File: src/rtl/lcd_pkg.sv
// Shared types and constants for the LCD text arbiter slice.
package lcd_pkg;

    // Arbiter sequencing: pick a requester, fire sendText, wait for the writer, idle gap.
    typedef enum logic [1:0] {
        IDLE   = 2'd0,
        LAUNCH = 2'd1,
        WAIT   = 2'd2,
        GAP    = 2'd3
    } arbState_t;

    localparam int LCD_TEXT_W = 128;        // 16 characters x 8 bits, char 0 in MSB byte
    localparam int CLK_FREQ   = 50000000;   // system clock in Hz
    localparam int T10US      = CLK_FREQ / 100000;
    localparam int T50MS      = CLK_FREQ / 20;

    // Larger of two cycle counts, used to size a counter shared by two phases.
    function automatic int maxInt(input int a, input int b);
        return (a > b) ? a : b;
    endfunction

endpackage

File: src/rtl/lcd_rr_pick2.sv
// Two-way round-robin pick: the pointed-to requester wins if it is asking,
// otherwise the other one does.
module lcd_rr_pick2 (
    input  logic [1:0] req,
    input  logic       ptr,
    output logic       winner,
    output logic       valid
);

    // Favour the requester named by the pointer, fall back to the other one
    always_comb begin
        valid  = |req;
        winner = req[ptr] ? ptr : ~ptr;
    end

endmodule

File: src/rtl/lcd_text_arbiter.sv
// Shares one LCD text writer between two requesters. A round-robin winner has
// its line/text snapshotted, the writer gets a single sendText pulse, and the
// arbiter then waits for the writer's done flag to rise (or a timeout) before
// enforcing an idle gap ahead of the next grant. All outputs are registered.
module lcd_text_arbiter
    import lcd_pkg::*;
#(
    parameter int TEXT_W      = LCD_TEXT_W,
    parameter int TIMEOUT_CYC = T50MS,
    parameter int GAP_CYC     = T10US
) (
    input  logic              CLK,
    input  logic              RST_N,
    input  logic              req0,
    input  logic              line0,
    input  logic [TEXT_W-1:0] text0,
    output logic              gnt0,
    output logic              done0,
    input  logic              req1,
    input  logic              line1,
    input  logic [TEXT_W-1:0] text1,
    output logic              gnt1,
    output logic              done1,
    output logic              lcd_send,
    output logic              lcd_line,
    output logic [TEXT_W-1:0] lcd_text,
    input  logic              lcd_done,
    output logic              busy,
    output logic              timeout_err
);

    // Timer (WAIT) and gap counter (GAP) are never live together, so one register serves both.
    localparam int CNT_W = $clog2(maxInt(TIMEOUT_CYC, GAP_CYC) + 1);
    localparam logic [CNT_W-1:0] TO_LAST  = CNT_W'(TIMEOUT_CYC - 1);
    localparam logic [CNT_W-1:0] GAP_LAST = CNT_W'((GAP_CYC > 0) ? GAP_CYC - 1 : 0);

    arbState_t         state, stateNext;
    logic [CNT_W-1:0]  cnt, cntNext;
    logic              ptr, ptrNext;
    logic              owner, ownerNext;
    logic              doneQ;
    logic              doneEdge;
    logic              pickWinner, pickValid;

    logic              gnt0Next, gnt1Next, done0Next, done1Next;
    logic              sendNext, lineNext, busyNext, errNext;
    logic [TEXT_W-1:0] textNext;

    lcd_rr_pick2 u_pick (
        .req    ({req1, req0}),
        .ptr    (ptr),
        .winner (pickWinner),
        .valid  (pickValid)
    );

    // Writer completion is the rising edge of its done flag; a flag already high does not count.
    assign doneEdge = lcd_done & ~doneQ;

    // State register
    always_ff @(posedge CLK or negedge RST_N) begin
        if (!RST_N) begin
            state <= IDLE;
        end else begin
            state <= stateNext;
        end
    end

    // Next state and next values of every registered output/control bit
    always_comb begin
        stateNext = state;
        cntNext   = cnt;
        ptrNext   = ptr;
        ownerNext = owner;
        lineNext  = lcd_line;
        textNext  = lcd_text;
        busyNext  = busy;
        gnt0Next  = 1'b0;
        gnt1Next  = 1'b0;
        done0Next = 1'b0;
        done1Next = 1'b0;
        sendNext  = 1'b0;
        errNext   = 1'b0;

        case (state)
            IDLE: begin
                busyNext = 1'b0;
                if (pickValid) begin
                    ownerNext = pickWinner;
                    ptrNext   = ~pickWinner;
                    lineNext  = pickWinner ? line1 : line0;
                    textNext  = pickWinner ? text1 : text0;
                    gnt0Next  = ~pickWinner;
                    gnt1Next  = pickWinner;
                    busyNext  = 1'b1;
                    stateNext = LAUNCH;
                end
            end
            LAUNCH: begin
                // A done edge here belongs to an earlier transfer and is ignored.
                sendNext  = 1'b1;
                cntNext   = '0;
                stateNext = WAIT;
            end
            WAIT: begin
                if (doneEdge) begin
                    done0Next = ~owner;
                    done1Next = owner;
                    cntNext   = '0;
                    stateNext = GAP;
                end else if (cnt >= TO_LAST) begin
                    done0Next = ~owner;
                    done1Next = owner;
                    errNext   = 1'b1;
                    cntNext   = '0;
                    stateNext = GAP;
                end else begin
                    cntNext = cnt + CNT_W'(1);
                end
            end
            GAP: begin
                if (cnt >= GAP_LAST) begin
                    busyNext  = 1'b0;
                    cntNext   = '0;
                    stateNext = IDLE;
                end else begin
                    cntNext = cnt + CNT_W'(1);
                end
            end
            default: begin
                stateNext = IDLE;
            end
        endcase
    end

    // Output, snapshot and bookkeeping registers; all return to zero on reset
    always_ff @(posedge CLK or negedge RST_N) begin
        if (!RST_N) begin
            cnt         <= '0;
            ptr         <= 1'b0;
            owner       <= 1'b0;
            doneQ       <= 1'b0;
            gnt0        <= 1'b0;
            gnt1        <= 1'b0;
            done0       <= 1'b0;
            done1       <= 1'b0;
            lcd_send    <= 1'b0;
            lcd_line    <= 1'b0;
            lcd_text    <= '0;
            busy        <= 1'b0;
            timeout_err <= 1'b0;
        end else begin
            cnt         <= cntNext;
            ptr         <= ptrNext;
            owner       <= ownerNext;
            doneQ       <= lcd_done;
            gnt0        <= gnt0Next;
            gnt1        <= gnt1Next;
            done0       <= done0Next;
            done1       <= done1Next;
            lcd_send    <= sendNext;
            lcd_line    <= lineNext;
            lcd_text    <= textNext;
            busy        <= busyNext;
            timeout_err <= errNext;
        end
    end

endmodule
File: config.mk
export PLATFORM = ihp-sg13g2
export DESIGN_NAME = lcd_text_arbiter
export DESIGN_NICKNAME = d
export VERILOG_FILES = /design/src/rtl/lcd_pkg.sv /design/src/rtl/lcd_rr_pick2.sv /design/src/rtl/lcd_text_arbiter.sv
export SDC_FILE = /design/constraint.sdc
export NUM_CORES = 1
export LEC_CHECK = 0
export CELL_PAD_IN_SITES_DETAIL_PLACEMENT = 1
export CELL_PAD_IN_SITES_GLOBAL_PLACEMENT = 1
export CORE_ASPECT_RATIO = 0.5
export CORE_UTILIZATION = 48
export CTS_BUF_LIST = sg13g2_buf_4 sg13g2_buf_8
export DETAILED_ROUTE_END_ITERATION = 12
export DONT_BUFFER_PORTS = 1
export PLACE_DENSITY = 0.95
export SLEW_MARGIN = 40
export SYNTH_ARGS = -nofsm -noshare
export SYNTH_HDL_FRONTEND = slang
export SYNTH_SLANG_ARGS = --single-unit
File: constraint.sdc
create_clock -name CLK -period 1.5 [get_ports CLK]
set_input_delay 0 -clock CLK [delete_from_list [all_inputs] [get_ports CLK]]
set_output_delay 0 -clock CLK [all_outputs]
set_load 0.02 [all_outputs]
After elaboration in Yosys (flattened, before gate mapping)
Cells that the tools add are included.
Widths: inputs -> output; s select.
- register bits after elaboration: 163
- input port bits: 263
- $add $sub $neg: 1
- $lt $le $gt $ge: 3
- equal/unequal tests: 6
- mux-type cells: 31
- bitwise operators: 5
- reduce and logical (&&, ||, !) cells: 7
- operators by type and width (operator ; count):
    $mux 128 ; 1
    $mux 22 ; 3
    $pmux 22 s3 ; 1
    $add 22x1->22 const B ; 1
    $ge 22x22->1 const B ; 1
    $ge 22x9->1 const B ; 1
    $mux 1 ; 20
    $mux 2 ; 4
    $pmux 2 s4 ; 1
    $eq 2x2->1 const B ; 2
    $ne 2x2->1 const B ; 2
    $not 1->1 ; 4
    $reduce_and 2->1 ; 2
    $ne 3x3->1 const B ; 1
    $reduce_and 3->1 ; 1
    $reduce_bool 3->1 ; 1
    $eq 2x1->1 const B ; 1
    $logic_not 2->1 ; 1
    $lt 1x2->1 const B ; 1
    $pmux 1 s2 ; 1
    $reduce_bool 2->1 ; 1
    $reduce_or 2->1 ; 1
    $and 1x1->1 ; 1

Depth between registers and ports, before layout
Gate-level depths: netlist (run 1).
- depth after elaboration: 6
- mapped depth: 10
- gate-level depth less buffers: 6

Hierarchy
A second synthesis (run 1) with hierarchy kept.
- cell total of the unflattened synthesis: 886
- area total of the unflattened synthesis: 14301.1 um^2
- by module, submodules not included (module ; times used ; cells an instance ; area an instance (um^2) ; seq. area each (um^2)):
    lcd_text_arbiter ; 1 ; 883 ; 14275.7 ; 7985.2
    lcd_rr_pick2 ; 1 ; 3 ; 25.4 ; 0.0

Worst setup path after synthesis (run 1)
Ideal clock, no wire load.
- kind: reg-to-reg
- start: reg cnt[15]
- end: reg cnt[1]
- data arrival time: 1.166 ns
- path slack: 0.212 ns
- stages on the path, launching flop included: 9
- path buffers: 2
- period minus slack after synthesis: 1.288 ns
- path through: dfrbpq_1 > or4_1 > nand3b_1 > nor4_2 > o21ai_1 > buf_4 > a221oi_1 > buf_4 > o21ai_1
- word-level cells in the longest chain between the ends: 4
- elaborated cells on any way between the ends: 6
- ends and longest elaborated chain (element ; RTL line ; source):
    start: declaration ; lcd_text_arbiter.sv:38 ; logic [CNT_W-1:0] cnt, cntNext;
    start signal: assignment ; lcd_text_arbiter.sv:152 ; cnt <= cntNext;
    $ge 22x22->1 ; lcd_text_arbiter.sv:110 ; end else if (cnt >= TO_LAST) begin
    $mux 22 ; lcd_text_arbiter.sv:110 ;
    $mux 22 ; lcd_text_arbiter.sv:105 ; if (doneEdge) begin
    $pmux 22 s3 * ; lcd_text_arbiter.sv:84 ; case (state)
Mark *: on every way between the ends. The rest lies on a longest branch, timed or not.
A chain may end at the register's enable or synchronous reset.

Final worst setup path (run 1)
- start: reg cnt[7]
- end: reg cnt[1]
The elaborated chain is that of the path after synthesis.

==> summary by stage, run 1 <==
Critical path
Measured in cells, the most critical reg-to-reg path has a length of 8. The worst setup path is launched from a flop. At the worst endpoint, the required time is 1.67 ns.

In this run the worst setup path terminates at cnt[1]. The worst setup path startpoint is cnt[7]. The largest stage delay on the critical path is 0.25 ns. By instance count, the cell type seen most on the critical path is sg13g2_o21ai_1. Of all nets on the critical path, the largest fanout is 7. The capture instance of the worst register-to-register path is cnt[1]. For the worst setup path, the data arrival time is 1.86 ns. The critical path's slowest cell is sg13g2_a221oi_1. Walking the worst path, the cells encountered are nand3_1, buf_1, and2_1, o21ai_1, o21ai_1, a221oi_1, buf_4, o21ai_1.

The critical path endpoint category is a flop. In this run the critical register-to-register path is launched from cnt[7]. The setup slack of the worst register-to-register path is -0.19 ns. The critical path is of the reg -> reg type.

GRT
The Metal2 usage in global routing is 48.7%. Global routing consumed, over all layers together, 16.9% of the routing resources. In this run the most used layer during global routing was Metal2. The first global-routing pass estimated ~76 mm of wire.

The number of antenna violations at the first check in global routing is 0. For this run the aggregate overflow at the end of global routing stands at 0. The via count of the first global-routing pass came to 7,849.

The largest net degree at the start of global routing is 164. Global routing consumed, on the Metal4 layer, 3.05% of the routing resources. Global routing consumed, on the Metal3 layer, roughly a fifth of the routing resources.

Place
The placed wire-length estimate after detailed placement is a little over 30 mm. After detailed placement, the design holds a cell count of between 700 and 800. The cell area after placement is approximately 14,000 um^2.

At the end of routability-driven placement, the weighted congestion stood at 0.574. Port buffering added 0 buffers. The post-placement setup slack is 0.00193 ns.

Yosys
A synthesized cell averages 17.3 um^2. The cell area after synthesis is 13,200 um^2. The post-synthesis instance total is 763. The register bit count reported by yosys is 163. Counting distinct cell types in the post-synthesis netlist gives 29.

For this run, the number of Yosys warnings is 1. The share of the Yosys chip area taken by registers is 60.4%. When the netlist entered floorplanning its net count stood at 1,026.

Routing
Across all layers, the routed design uses between 9k and 10k vias. The final layout contains routed wiring with a total length of 66.9 mm. The routed length per instance is slightly below 60 um. The number of detailed-route iterations in the first pass is 5.

The wire length on Metal2 is 31.9 mm. The total Metal3 wirelength after detailed routing is 23.5 mm. Detailed routing placed a total of 11.2 mm of wire on Metal4. The count of unresolved DRC violations after routing is 0. The detail route stage leaves a number of antenna-violating nets equal to 0. The post-detailed-route via-to-cell ratio is around 8.6. After the first detailed-routing iteration, the DRC count stood at between 1k and 1.5k.

Finish
The largest registers in the layout are lcd_text: 128 flops, cnt: 22 flops, state: 2 flops. The register containing the most flip-flops in the final layout is lcd_text. For this run, the post-layout net count is 1,395.

The filler cells instantiated in the layout total around 1.5k. The library cell used most frequently in the layout, excluding fill and tap cells, is sg13g2_dlygate4sd3_1. The count of placed standard cells in the final layout, fillers left out is 1,133. The count of antenna diodes in the layout is 0. The share of layout cells above drive strength 1 is 12.8%. The register with the most flip-flops in the layout has about 130 of them.

The fraction of the core area covered by cells at the end of the flow is 74.7%. In the final layout, the multi-input gates occupy around 4000 um^2. In the layout the commonest cells are 260 x sg13g2_dlygate4sd3_1, 153 x sg13g2_dfrbpq_1, 149 x sg13g2_o21ai_1. The sequential cell area is 8000 um^2. The area overhead of the layout relative to synthesis is 50.2%. The post-layout instance area is ~20,000 um^2.

STA
The worst-case setup margin in the final layout is -0.191 ns. Based on the critical path, the design can be clocked at up to just under 0.6 GHz. Setup repair after global routing could not meet its margin everywhere.

The number of max-fanout violations in the final report came to 4. Headroom to the max-slew limit came out at 66.1%. The setup TNS is -3.53 ns. For the finished layout, the period the worst path requires is around 1.7 ns. On the final layout, the worst hold slack is between 0.04 and 0.05 ns. The worst path uses 113% of the clock period.

The number of failing setup endpoints in the final timing report is 40. The count of endpoints failing hold in the final timing report was 0. The clock arrives with between 0.01 and 0.015 ns of skew. The max-slew violation count was 0. The actual slew at the worst max-slew pin is 0.849 ns.

Clock tree
Clock latency on the worst-skew pair, taken at its later pin, is 0.31 ns. For this design, the sink count on the clock tree is 163. The register clock-pin slew on the reported worst setup and hold paths is 0.03 ns. The worst-case clock buffer depth is 3. In this run the clock root is driven by a sg13g2_buf_8.

The number of clock buffers inserted by TritonCTS is 49. In this run the number of H-tree levels came out at 5. The clock tree from TritonCTS is done.

Floorplanning
The number of standard-cell rows in the floorplan is 30. From left edge to right edge, the die measures 270 um. In this run the vertical extent of the chip is 152 um. During I/O placement, the number of pins put on the boundary was 399.

The floorplan step defined a die boundary enclosing 41,100 um^2. In this run the standard cell core region covers ~27,000 um^2. For this floorplan the total number of well-tap instances is 0. Once the floorplan was initialized, standard cells occupied between 40% and 50% of the core.

Pwr
The worst-case IR drop observed on VDD is approximately 12 mV. The total power is just under 20 mW. Summed over all cells, the static leakage comes to 465 nW. The power density over the cells is 977 nW/um^2.

Outcome
The final reports fail on max-fanout violations, negative setup slack. The flow ran to the end, but the final reports show violations.

Hold path
The min-delay analysis places its worst path in the category in -> reg.

Run
The number of maximum-capacitance constraint violations is 0.
==> final cells by class <==
type	count	share of cell area (%)
Clock buffer	49	5.82
Inverter	139	3.81
Timing Repair Buffer	375	29.4
Clock inverter	3	0.0823
Sequential cell	163	40.3
Multi-Input combinational cell	404	20.5
==> worst min path at each step <==
| stage | start | to | slack (ns) | cells after the start |
|---|---|---|---|---|
| after floorplan | lcd_done | doneQ | 0.03 | 0 |
| after global placement | lcd_done | doneQ | 0.03 | 0 |
| after detailed placement | lcd_done | doneQ | 0.03 | 0 |
| after CTS | RST_N | lcd_text[14] | -0.16 | 0 |
| after global routing | req0 | state[0] | 0.03 | 3 |
| final | req0 | state[0] | 0.05 | 3 |
==> per-layer routing <==
layer,up-vias,share of wire (%)
Metal1,3514,-
Metal2,4962,48
Metal3,1209,35
Metal4,39,17
Metal5,-,0.39
==> critical path, delay by kind of cell (launching register included) <==
| kind | cells | cell delay, ns |
|---|---|---|
| compound gates | 4 | 0.70 |
| buf+inv | 2 | 0.32 |
| simple gates | 2 | 0.30 |
| flops | 1 | 0.23 |
==> power breakdown <==
part / internal, mW / switching (mW)
logic: 1.91 / 2.81
registers: 8.41 / 2.25
clock network: 2.40 / 1.61
==> repair_timing <==
item,CTS,global route
hold endpoints to repair,273,130
setup buffers,0,27
hold buffers,169,103
pin swaps,0,36
gates resized for setup,11,66
endpoints found under the setup margin,24,108
==> kinds of logic after synthesis <==
kind of cell / share of synthesized area [%]
AOI/OAI and AO/OA: 21.7
xor gates and xnor gates: 1.10
buffers and inverters: 9.45
DFF: 60.4
and+or+nand+nor: 7.30
==> synth_stat cells <==
library cell	number	area [um^2]
sg13g2_nand3_1	18	163
sg13g2_o21ai_1	149	1350
sg13g2_dfrbpq_1	163	7990
sg13g2_or2_1	3	27.2
sg13g2_buf_4	4	58.1
sg13g2_inv_1	139	757
sg13g2_a21o_1	1	12.7
sg13g2_nand4_1	7	76.2
sg13g2_nand3b_1	2	25.4
sg13g2_and2_1	9	81.6
sg13g2_nor3_2	1	16.3
sg13g2_or4_1	1	14.5
sg13g2_nand2b_1	2	18.1
sg13g2_a22oi_1	130	1410
sg13g2_nor4_2	2	43.5
sg13g2_nor2b_1	1	9.07
sg13g2_and4_1	3	43.5
sg13g2_nor3_1	9	81.6
sg13g2_and3_1	4	50.8
sg13g2_nor2_2	1	10.9
sg13g2_xor2_1	4	58.1
sg13g2_buf_1	26	189
sg13g2_or3_1	1	12.7
sg13g2_a221oi_1	1	14.5
sg13g2_xnor2_1	6	87.1
sg13g2_buf_2	27	245
sg13g2_nor2_1	24	174
sg13g2_nand2_1	16	116
sg13g2_a21oi_1	9	81.6
(Power assumes the default switching activity.)
==> inputs of run 2 (changes only) <==
Settings changed: RECOVER_POWER set to 100, SETUP_SLACK_MARGIN set to 0.15.
==> summary by stage, run 2 (synthesis gave the netlist of run 1 again) <==
Outcome
The flow ran to the end, but the final reports show violations. The final reports fail on max-fanout violations, negative setup slack.

Floorplanning
The area of the core region is 26,600 um^2. The number of standard-cell rows in the floorplan is 30. The flow inserted 0 tap cells. Pin placement for this block handled about 400 I/O pins.

The horizontal die dimension is 270 um. The starting utilization of the core area is about half. The overall die area is 41,100 um^2. Measured along the y axis, the die boundary spans 152 um.

GRT
The final global-route overflow total is 0. The largest net degree at the start of global routing is 164. The wire length of the first global-routing pass is 77.3 mm. The via count of the first global-routing pass is between 8k and 9k.

The number of antenna violations at the first check in global routing came to 2. The Metal2 usage in global routing is 48.1%. In the global route stage, overall resource usage came out at 17.1%. The global routing usage on Metal3 is 20.1%. The global routing usage on Metal4 is 3.59%. In this run the most used layer during global routing was Metal2.

Place
Once placement completed, the tool counted placed cells totaling 789. The wire-length estimate of the detail-placed layout is 30.5 mm. Summing all placed instances gives a cell area of 13,800 um^2. The placer's final routability congestion estimate is 0.574.

The number of buffers added on ports is 0.

Critical path
The worst endpoint required time is 1.56 ns. The largest stage delay on the critical path is 0.44 ns. The setup path with the least slack is of type reg -> reg.

The data arrival time of the critical path is 1.90 ns. The category of the worst setup path launch point is a flop. The signal on the critical path passes through buf_1, nor2_1, o21ai_1, inv_1, buf_8, buf_1, o21ai_1. The critical path endpoint category is a flop. The critical path's slowest cell is sg13g2_o21ai_1. In this run the worst path has a maximum fanout of 8.

Pwr
VDD sags by at most 10.9 mV. In this run the power density over the cells is roughly 970 nW/um^2. In this run the static leakage power is about 450 nW.

The total power is 19.9 mW.

Hold path
The min-delay analysis places its worst path in the category in -> reg.

Clock tree
TritonCTS built the clock tree. The count of clock tree sinks is 163. Clock tree synthesis inserted a total of 49 buffers.

The register clock-pin slew on the reported worst setup and hold paths is 0.03 ns. The worst-case clock buffer depth is 3. The latest clock arrival within the worst-skew pair is 0.31 ns.

The H-tree was split into 5 levels. The cell sitting at the root of the clock tree is a sg13g2_buf_8.

Routing
The first routing iteration left 1,514 violations. The count of unresolved DRC violations after routing is 0. The length of routed Metal4 wiring is approximately 11 mm.

The total routed wirelength is 71.4 mm. Detailed routing placed a total of 26.0 mm of wire on Metal3. In this run the remaining antenna-violating nets after routing total 0.

The number of detailed-route iterations in the first pass is 5. The detailed router placed 9,970 vias in this run. The routed length per instance is 61.9 um. For this block, wires on Metal2 add up to 33.1 mm. After detailed routing, the number of vias per cell comes to approximately 8.6.

STA
The worst path uses 123% of the clock period. The worst pin sits at a relative slew slack of between 50% and 60%. The routed design could run at a clock period as short as 1.84 ns.

Hold timing on the final database bottoms out at a slack of 0.0407 ns. Setup violations remaining at the end of the flow were counted as 73. The worst-case setup margin in the final layout is -0.344 ns. Setup repair after global routing could not meet its margin everywhere. The number of max-fanout violations in the final report is 4. The actual slew at the worst max-slew pin is 1.04 ns. The max-slew violation count is 0. Static timing analysis puts the maximum clock frequency at 0.542 GHz. The count of endpoints failing hold in the final timing report came to 0. Clock skew on the completed layout was measured at 0.0123 ns.

Run
The number of maximum-capacitance constraint violations is 0.

Finish
The area overhead of the layout relative to synthesis is 54.3%. The register containing the most flip-flops in the final layout is lcd_text. The library cells used most frequently in the layout, excluding fill and tap cells, are 261 x sg13g2_dlygate4sd3_1, 153 x sg13g2_dfrbpq_1, 149 x sg13g2_o21ai_1.

In the final design database the tool counted 1,415 nets. The largest registers in the layout are lcd_text: 128 flops, cnt: 22 flops, state: 2 flops. In the final layout, the share of cells above drive strength 1 is about 14%. The count of placed standard cells in the final layout, fillers left out is 1,153. The fraction of the core area covered by cells at the end of the flow is 76.8%. Leaving out fill and tap cells, the most frequent cell in the layout is sg13g2_dlygate4sd3_1. The count of antenna diodes in the layout is 0. The flip-flop count of the largest register after layout is 128. The post-layout instance area is 20,400 um^2.
run 2: cell types whose count changed in the layout (fill, tap and decap cells not counted), moves of 3 or more:
| cell | delta |
|---|---|
| sg13g2_buf_2 | +13 |
| sg13g2_buf_16 | +12 |
| sg13g2_a21oi_2 | +3 |
| sg13g2_nor2_2 | -4 |
| sg13g2_buf_8 | -5 |
| sg13g2_nor2_1 | +4 |
| sg13g2_dlygate4sd2_1 | -3 |
| sg13g2_a21oi_1 | -3 |
run 2: worst paths after layout:
| path | from | to | cells past startpoint | slack [ns] |
|---|---|---|---|---|
| max in group asynchronous | RST_N | cnt[4] | 3 | 0.02 |
| setup / recovery | state[0] | lcd_text[118] | 7 | -0.34 |
| hold reg to reg | owner | done1 | 1 | 0.33 |
| setup reg to reg | state[0] | lcd_text[118] | 7 | -0.34 |
| min in group asynchronous | RST_N | lcd_text[117] | 1 | 0.78 |
| hold / removal | req0 | state[0] | 3 | 0.04 |
run 2: repair_timing:
| item | 4_1_cts | 5_1_grt |
|---|---|---|
| endpoints found under the hold margin | 273 | 147 |
| pin swaps | 28 | 35 |
| endpoints found under the setup margin | 98 | 120 |
| gates resized for setup | 45 | 93 |
| hold buffers | 171 | 101 |
| setup buffers | 12 | 36 |
run 2: report_power, final:
part | switching [mW] | internal [mW]
registers | 2.31 | 8.42
clock network | 1.66 | 2.40
logic | 2.99 | 2.08
run 2: per-stage QoR:
| step | setup TNS (ns) | setup WS, ns |
|---|---|---|
| 2_1_floorplan | 0 | 0.212 |
| 3_3_place_gp | 0 | 0.0857 |
| 3_5_place_dp | 0 | 0.00193 |
| 4_1_cts | 0 | 0.0609 |
| 5_1_grt | -9.73 | -0.446 |
| 6_report | -6.52 | -0.344 |
run 2: worst max-delay path: cells and delay by family, from the launching register on:
family	cells	cell delay, ns
simple gates	1	0.08
flops	1	0.20
compound gates	2	0.57
buf+inv	4	0.73
run 2: per-layer routing:
| layer | up-vias | share of wire [%] |
|---|---|---|
| Metal3 | 1263 | 36 |
| Metal4 | 68 | 16 |
| Metal5 | - | 1.5 |
| Metal1 | 3555 | - |
| Metal2 | 5084 | 46 |
run 2: final cells by class:
class | instances | area, um^2
Sequential cell | 163 | 8000
Timing Repair Buffer | 395 | 6390
Clock inverter | 3 | 16.3
Fill cell | 1482 | 6170
Multi-Input combinational cell | 404 | 4080
Clock buffer | 49 | 1160
Inverter | 139 | 757
==> inputs of run 3 (changes only) <==
Settings changed: CORE_UTILIZATION 48 to 51.
Clock period 1.5 ns to 2.3 ns, I/O delays scaled along.
==> summary by stage, run 3 (synthesis gave the netlist of run 1 again) <==
GRT
The via count of the first global-routing pass is 7,819. The final global-route overflow total is 0. Global routing consumed, over all layers together, about 17% of the routing resources. Entering global routing, the biggest net connects 164 pins.

The number of antenna violations at the first check in global routing came to 1. The first global-routing pass estimated roughly 73 mm of wire.

Routing
After detailed routing, the average wire length per cell comes to roughly 60 um. In this run the remaining antenna-violating nets after routing total 0. The total routed wirelength is 63.9 mm.

The pre-antenna-repair detailed-routing pass consisted of 5 iterations. The number of DRC violations after detailed-routing iteration 0 is between 1k and 1.5k. Dividing the detail-routed via count by the number of cells gives 8.61. Summing over every cut layer, the via total after detailed routing is 9,391. For this run, design rule violations remaining after detail routing come to 0.

Hold path
The class of the tightest hold or removal check is in -> reg. Along the worst hold path, the cell count comes to 3.

Critical path
The setup path with the least slack is of type reg -> reg. In this run the worst path has a maximum fanout of 8. STA puts the critical path data arrival time at 2.42 ns.

The critical path endpoint category is a flop. The cell count of the worst reg-to-reg path is 9. Data on the critical path is required at its endpoint by 2.46 ns. The category of the worst setup path launch point is a flop.

STA
The worst-case setup margin in the final layout is 0.0402 ns. The setup TNS is 0 ns. The worst setup skew after layout is 0.0165 ns. The max-slew violation count was 0.

The final critical-path share of the clock period is about 98%. For the pin with the worst max-slew slack, the measured transition is 1.33 ns. The maximum achievable frequency is 0.443 GHz.

The final critical delay including setup and external delays is 2.26 ns. The count of endpoints failing hold in the final timing report was 0. The tightest slew margin relative to the limit is 47.0%. Setup violations remaining at the end of the flow were counted as 0.

The smallest hold slack is 0.132 ns. The number of max-fanout violations in the final report came to 4. Setup repair after global routing could not meet its margin everywhere.

Clock tree
TritonCTS built the clock tree. The register clock-pin slew on the reported worst setup and hold paths is approximately 0.03 ns. Clock tree synthesis inserted a total of 49 buffers. The count of clock tree sinks is 163. At the later pin of the worst-skew pair, clock insertion delay measures 0.31 ns. The clock passes through at most 3 buffers.

CTS placed an instance of sg13g2_buf_8 at the clock tree root. The H-tree generated during clock tree synthesis spans 5 levels.

Pwr
The total internal power is 8.25 mW. The net switching power is 4.22 mW. The combinational cell fraction of total power is 23.0%.

In this run switching power makes up about a third of total power. The maximum vdd drop is ~5.9 mV. The standby leakage power is slightly above 400 nW.

Per report_power, the clock group accounts for 21.3% of the total. The sequential power share is 55.7%. The power density over the cells is 663 nW/um^2.

Finish
For this run, the share of the core covered by cells in the final layout is about 76%. The count of antenna diodes in the layout is 0. The register containing the most flip-flops in the final layout is lcd_text. The largest registers in the layout are lcd_text: 128 flops, cnt: 22 flops, state: 2 flops.

The register with the most flip-flops in the layout has approximately 130 of them. The most common cell after layout, fill and taps aside is sg13g2_dlygate4sd3_1. After the last flow step, the layout net total stands at ~1.4k. The area overhead of the layout relative to synthesis is 42.4%. The share of layout cells above drive strength 1 is 7.24%. In the layout the commonest cells are 263 x sg13g2_dlygate4sd3_1, 162 x sg13g2_dfrbpq_1, 149 x sg13g2_o21ai_1. The filler cells instantiated in the layout total 1,415. The post-layout instance area is about 19,000 um^2.

Run
The tool flagged a number of max-cap violations equal to 1.

Floorplanning
During tapcell insertion the tool placed 0 well taps. The die span in y is about 150 um. The die covers approximately 39,000 um^2.

The starting utilization of the core area is 53.1%. During I/O placement, the number of pins put on the boundary was 399. The horizontal die dimension is 263 um. The floorplan has 29 rows.

The area of the core region is ~25,000 um^2.

Place
Timing analysis after detailed placement gives a worst setup slack of 0.454 ns. The number of buffers added on ports is 0. The placer's final routability congestion estimate is 0.613. The cell area after placement is between 10,000 and 15,000 um^2. The placed wire-length estimate after detailed placement is 29.6 mm.

Outcome
The run finished, with violations left. The checks that failed: max-capacitance violations, max-fanout violations.
run 3: cell types whose count changed in the layout (fill, tap and decap cells not counted), moves of 9 or more:
cell             delta
sg13g2_buf_8       -22
sg13g2_dfrbpq_2     -9
sg13g2_nor2_1       +9
sg13g2_buf_4       -13
sg13g2_nor2_2       -9
sg13g2_dfrbpq_1     +9
sg13g2_buf_16      -15
run 3: routing by layer:
layer   wire length [um]  up-vias  track usage (%)
Metal2             30200     4766             48.5
Metal5               334        -                0
Metal4             10600       41             3.21
Metal3             22800     1170             20.3
Metal1                 -     3414                -
run 3: final cells by class:
class / instances / area [um^2] / share of cell area, %
Inverter: 139 / 757 / 4.02
Clock buffer: 49 / 1160 / 6.14
Clock inverter: 3 / 16.3 / 0.0868
Multi-Input combinational cell: 404 / 3990 / 21.2
Sequential cell: 163 / 7990 / 42.4
Timing Repair Buffer: 333 / 4920 / 26.1
run 3: through the flow:
stage               std cells  total power, mW
floorplan                 763             7.63
global placement          773             8.22
detailed placement        773             8.38
CTS                       991             11.3
global route             1091             12.8
finish                   1091             12.5
run 3: critical path: stages, from the launching register on:
cell and delay [ns]:
sg13g2_dfrbpq_1 0.23, sg13g2_or2_2 0.22, sg13g2_a21oi_1 0.09, sg13g2_and2_2 0.23, sg13g2_buf_1 0.20, sg13g2_buf_1 0.22, sg13g2_buf_1 0.24, sg13g2_a22oi_1 0.15
sg13g2_dlygate4sd3_1 0.45, sg13g2_o21ai_1 0.07
run 3: power by group through the flow:
stage | Sequential (mW) | Combinational [mW] | Clock [mW]
2_1_floorplan | 6.42 | 1.21 | 0
3_3_place_gp | 6.77 | 1.45 | 0
3_5_place_dp | 6.78 | 1.60 | 0
4_1_cts | 6.78 | 2.03 | 2.45
5_1_grt | 7.02 | 3.02 | 2.73
6_report | 6.95 | 2.87 | 2.65
run 3: path summary, 6_finish.rpt:
path,startpoint,to,slack (ns)
min,req0,owner,0.13
min reg2reg,owner,done1,0.34
max reg2reg,state[0],lcd_text[0],0.04
max in group asynchronous,RST_N,lcd_send,0.12
max,state[0],lcd_text[0],0.04
min in group asynchronous,RST_N,lcd_text[99],0.81
run 3: timing repair:
item | 4_1_cts | 5_1_grt
setup buffers | 0 | 1
hold buffers | 166 | 99
gates resized for setup | 0 | 17
endpoints found under the setup margin | 0 | 41
hold endpoints to repair | 264 | 115
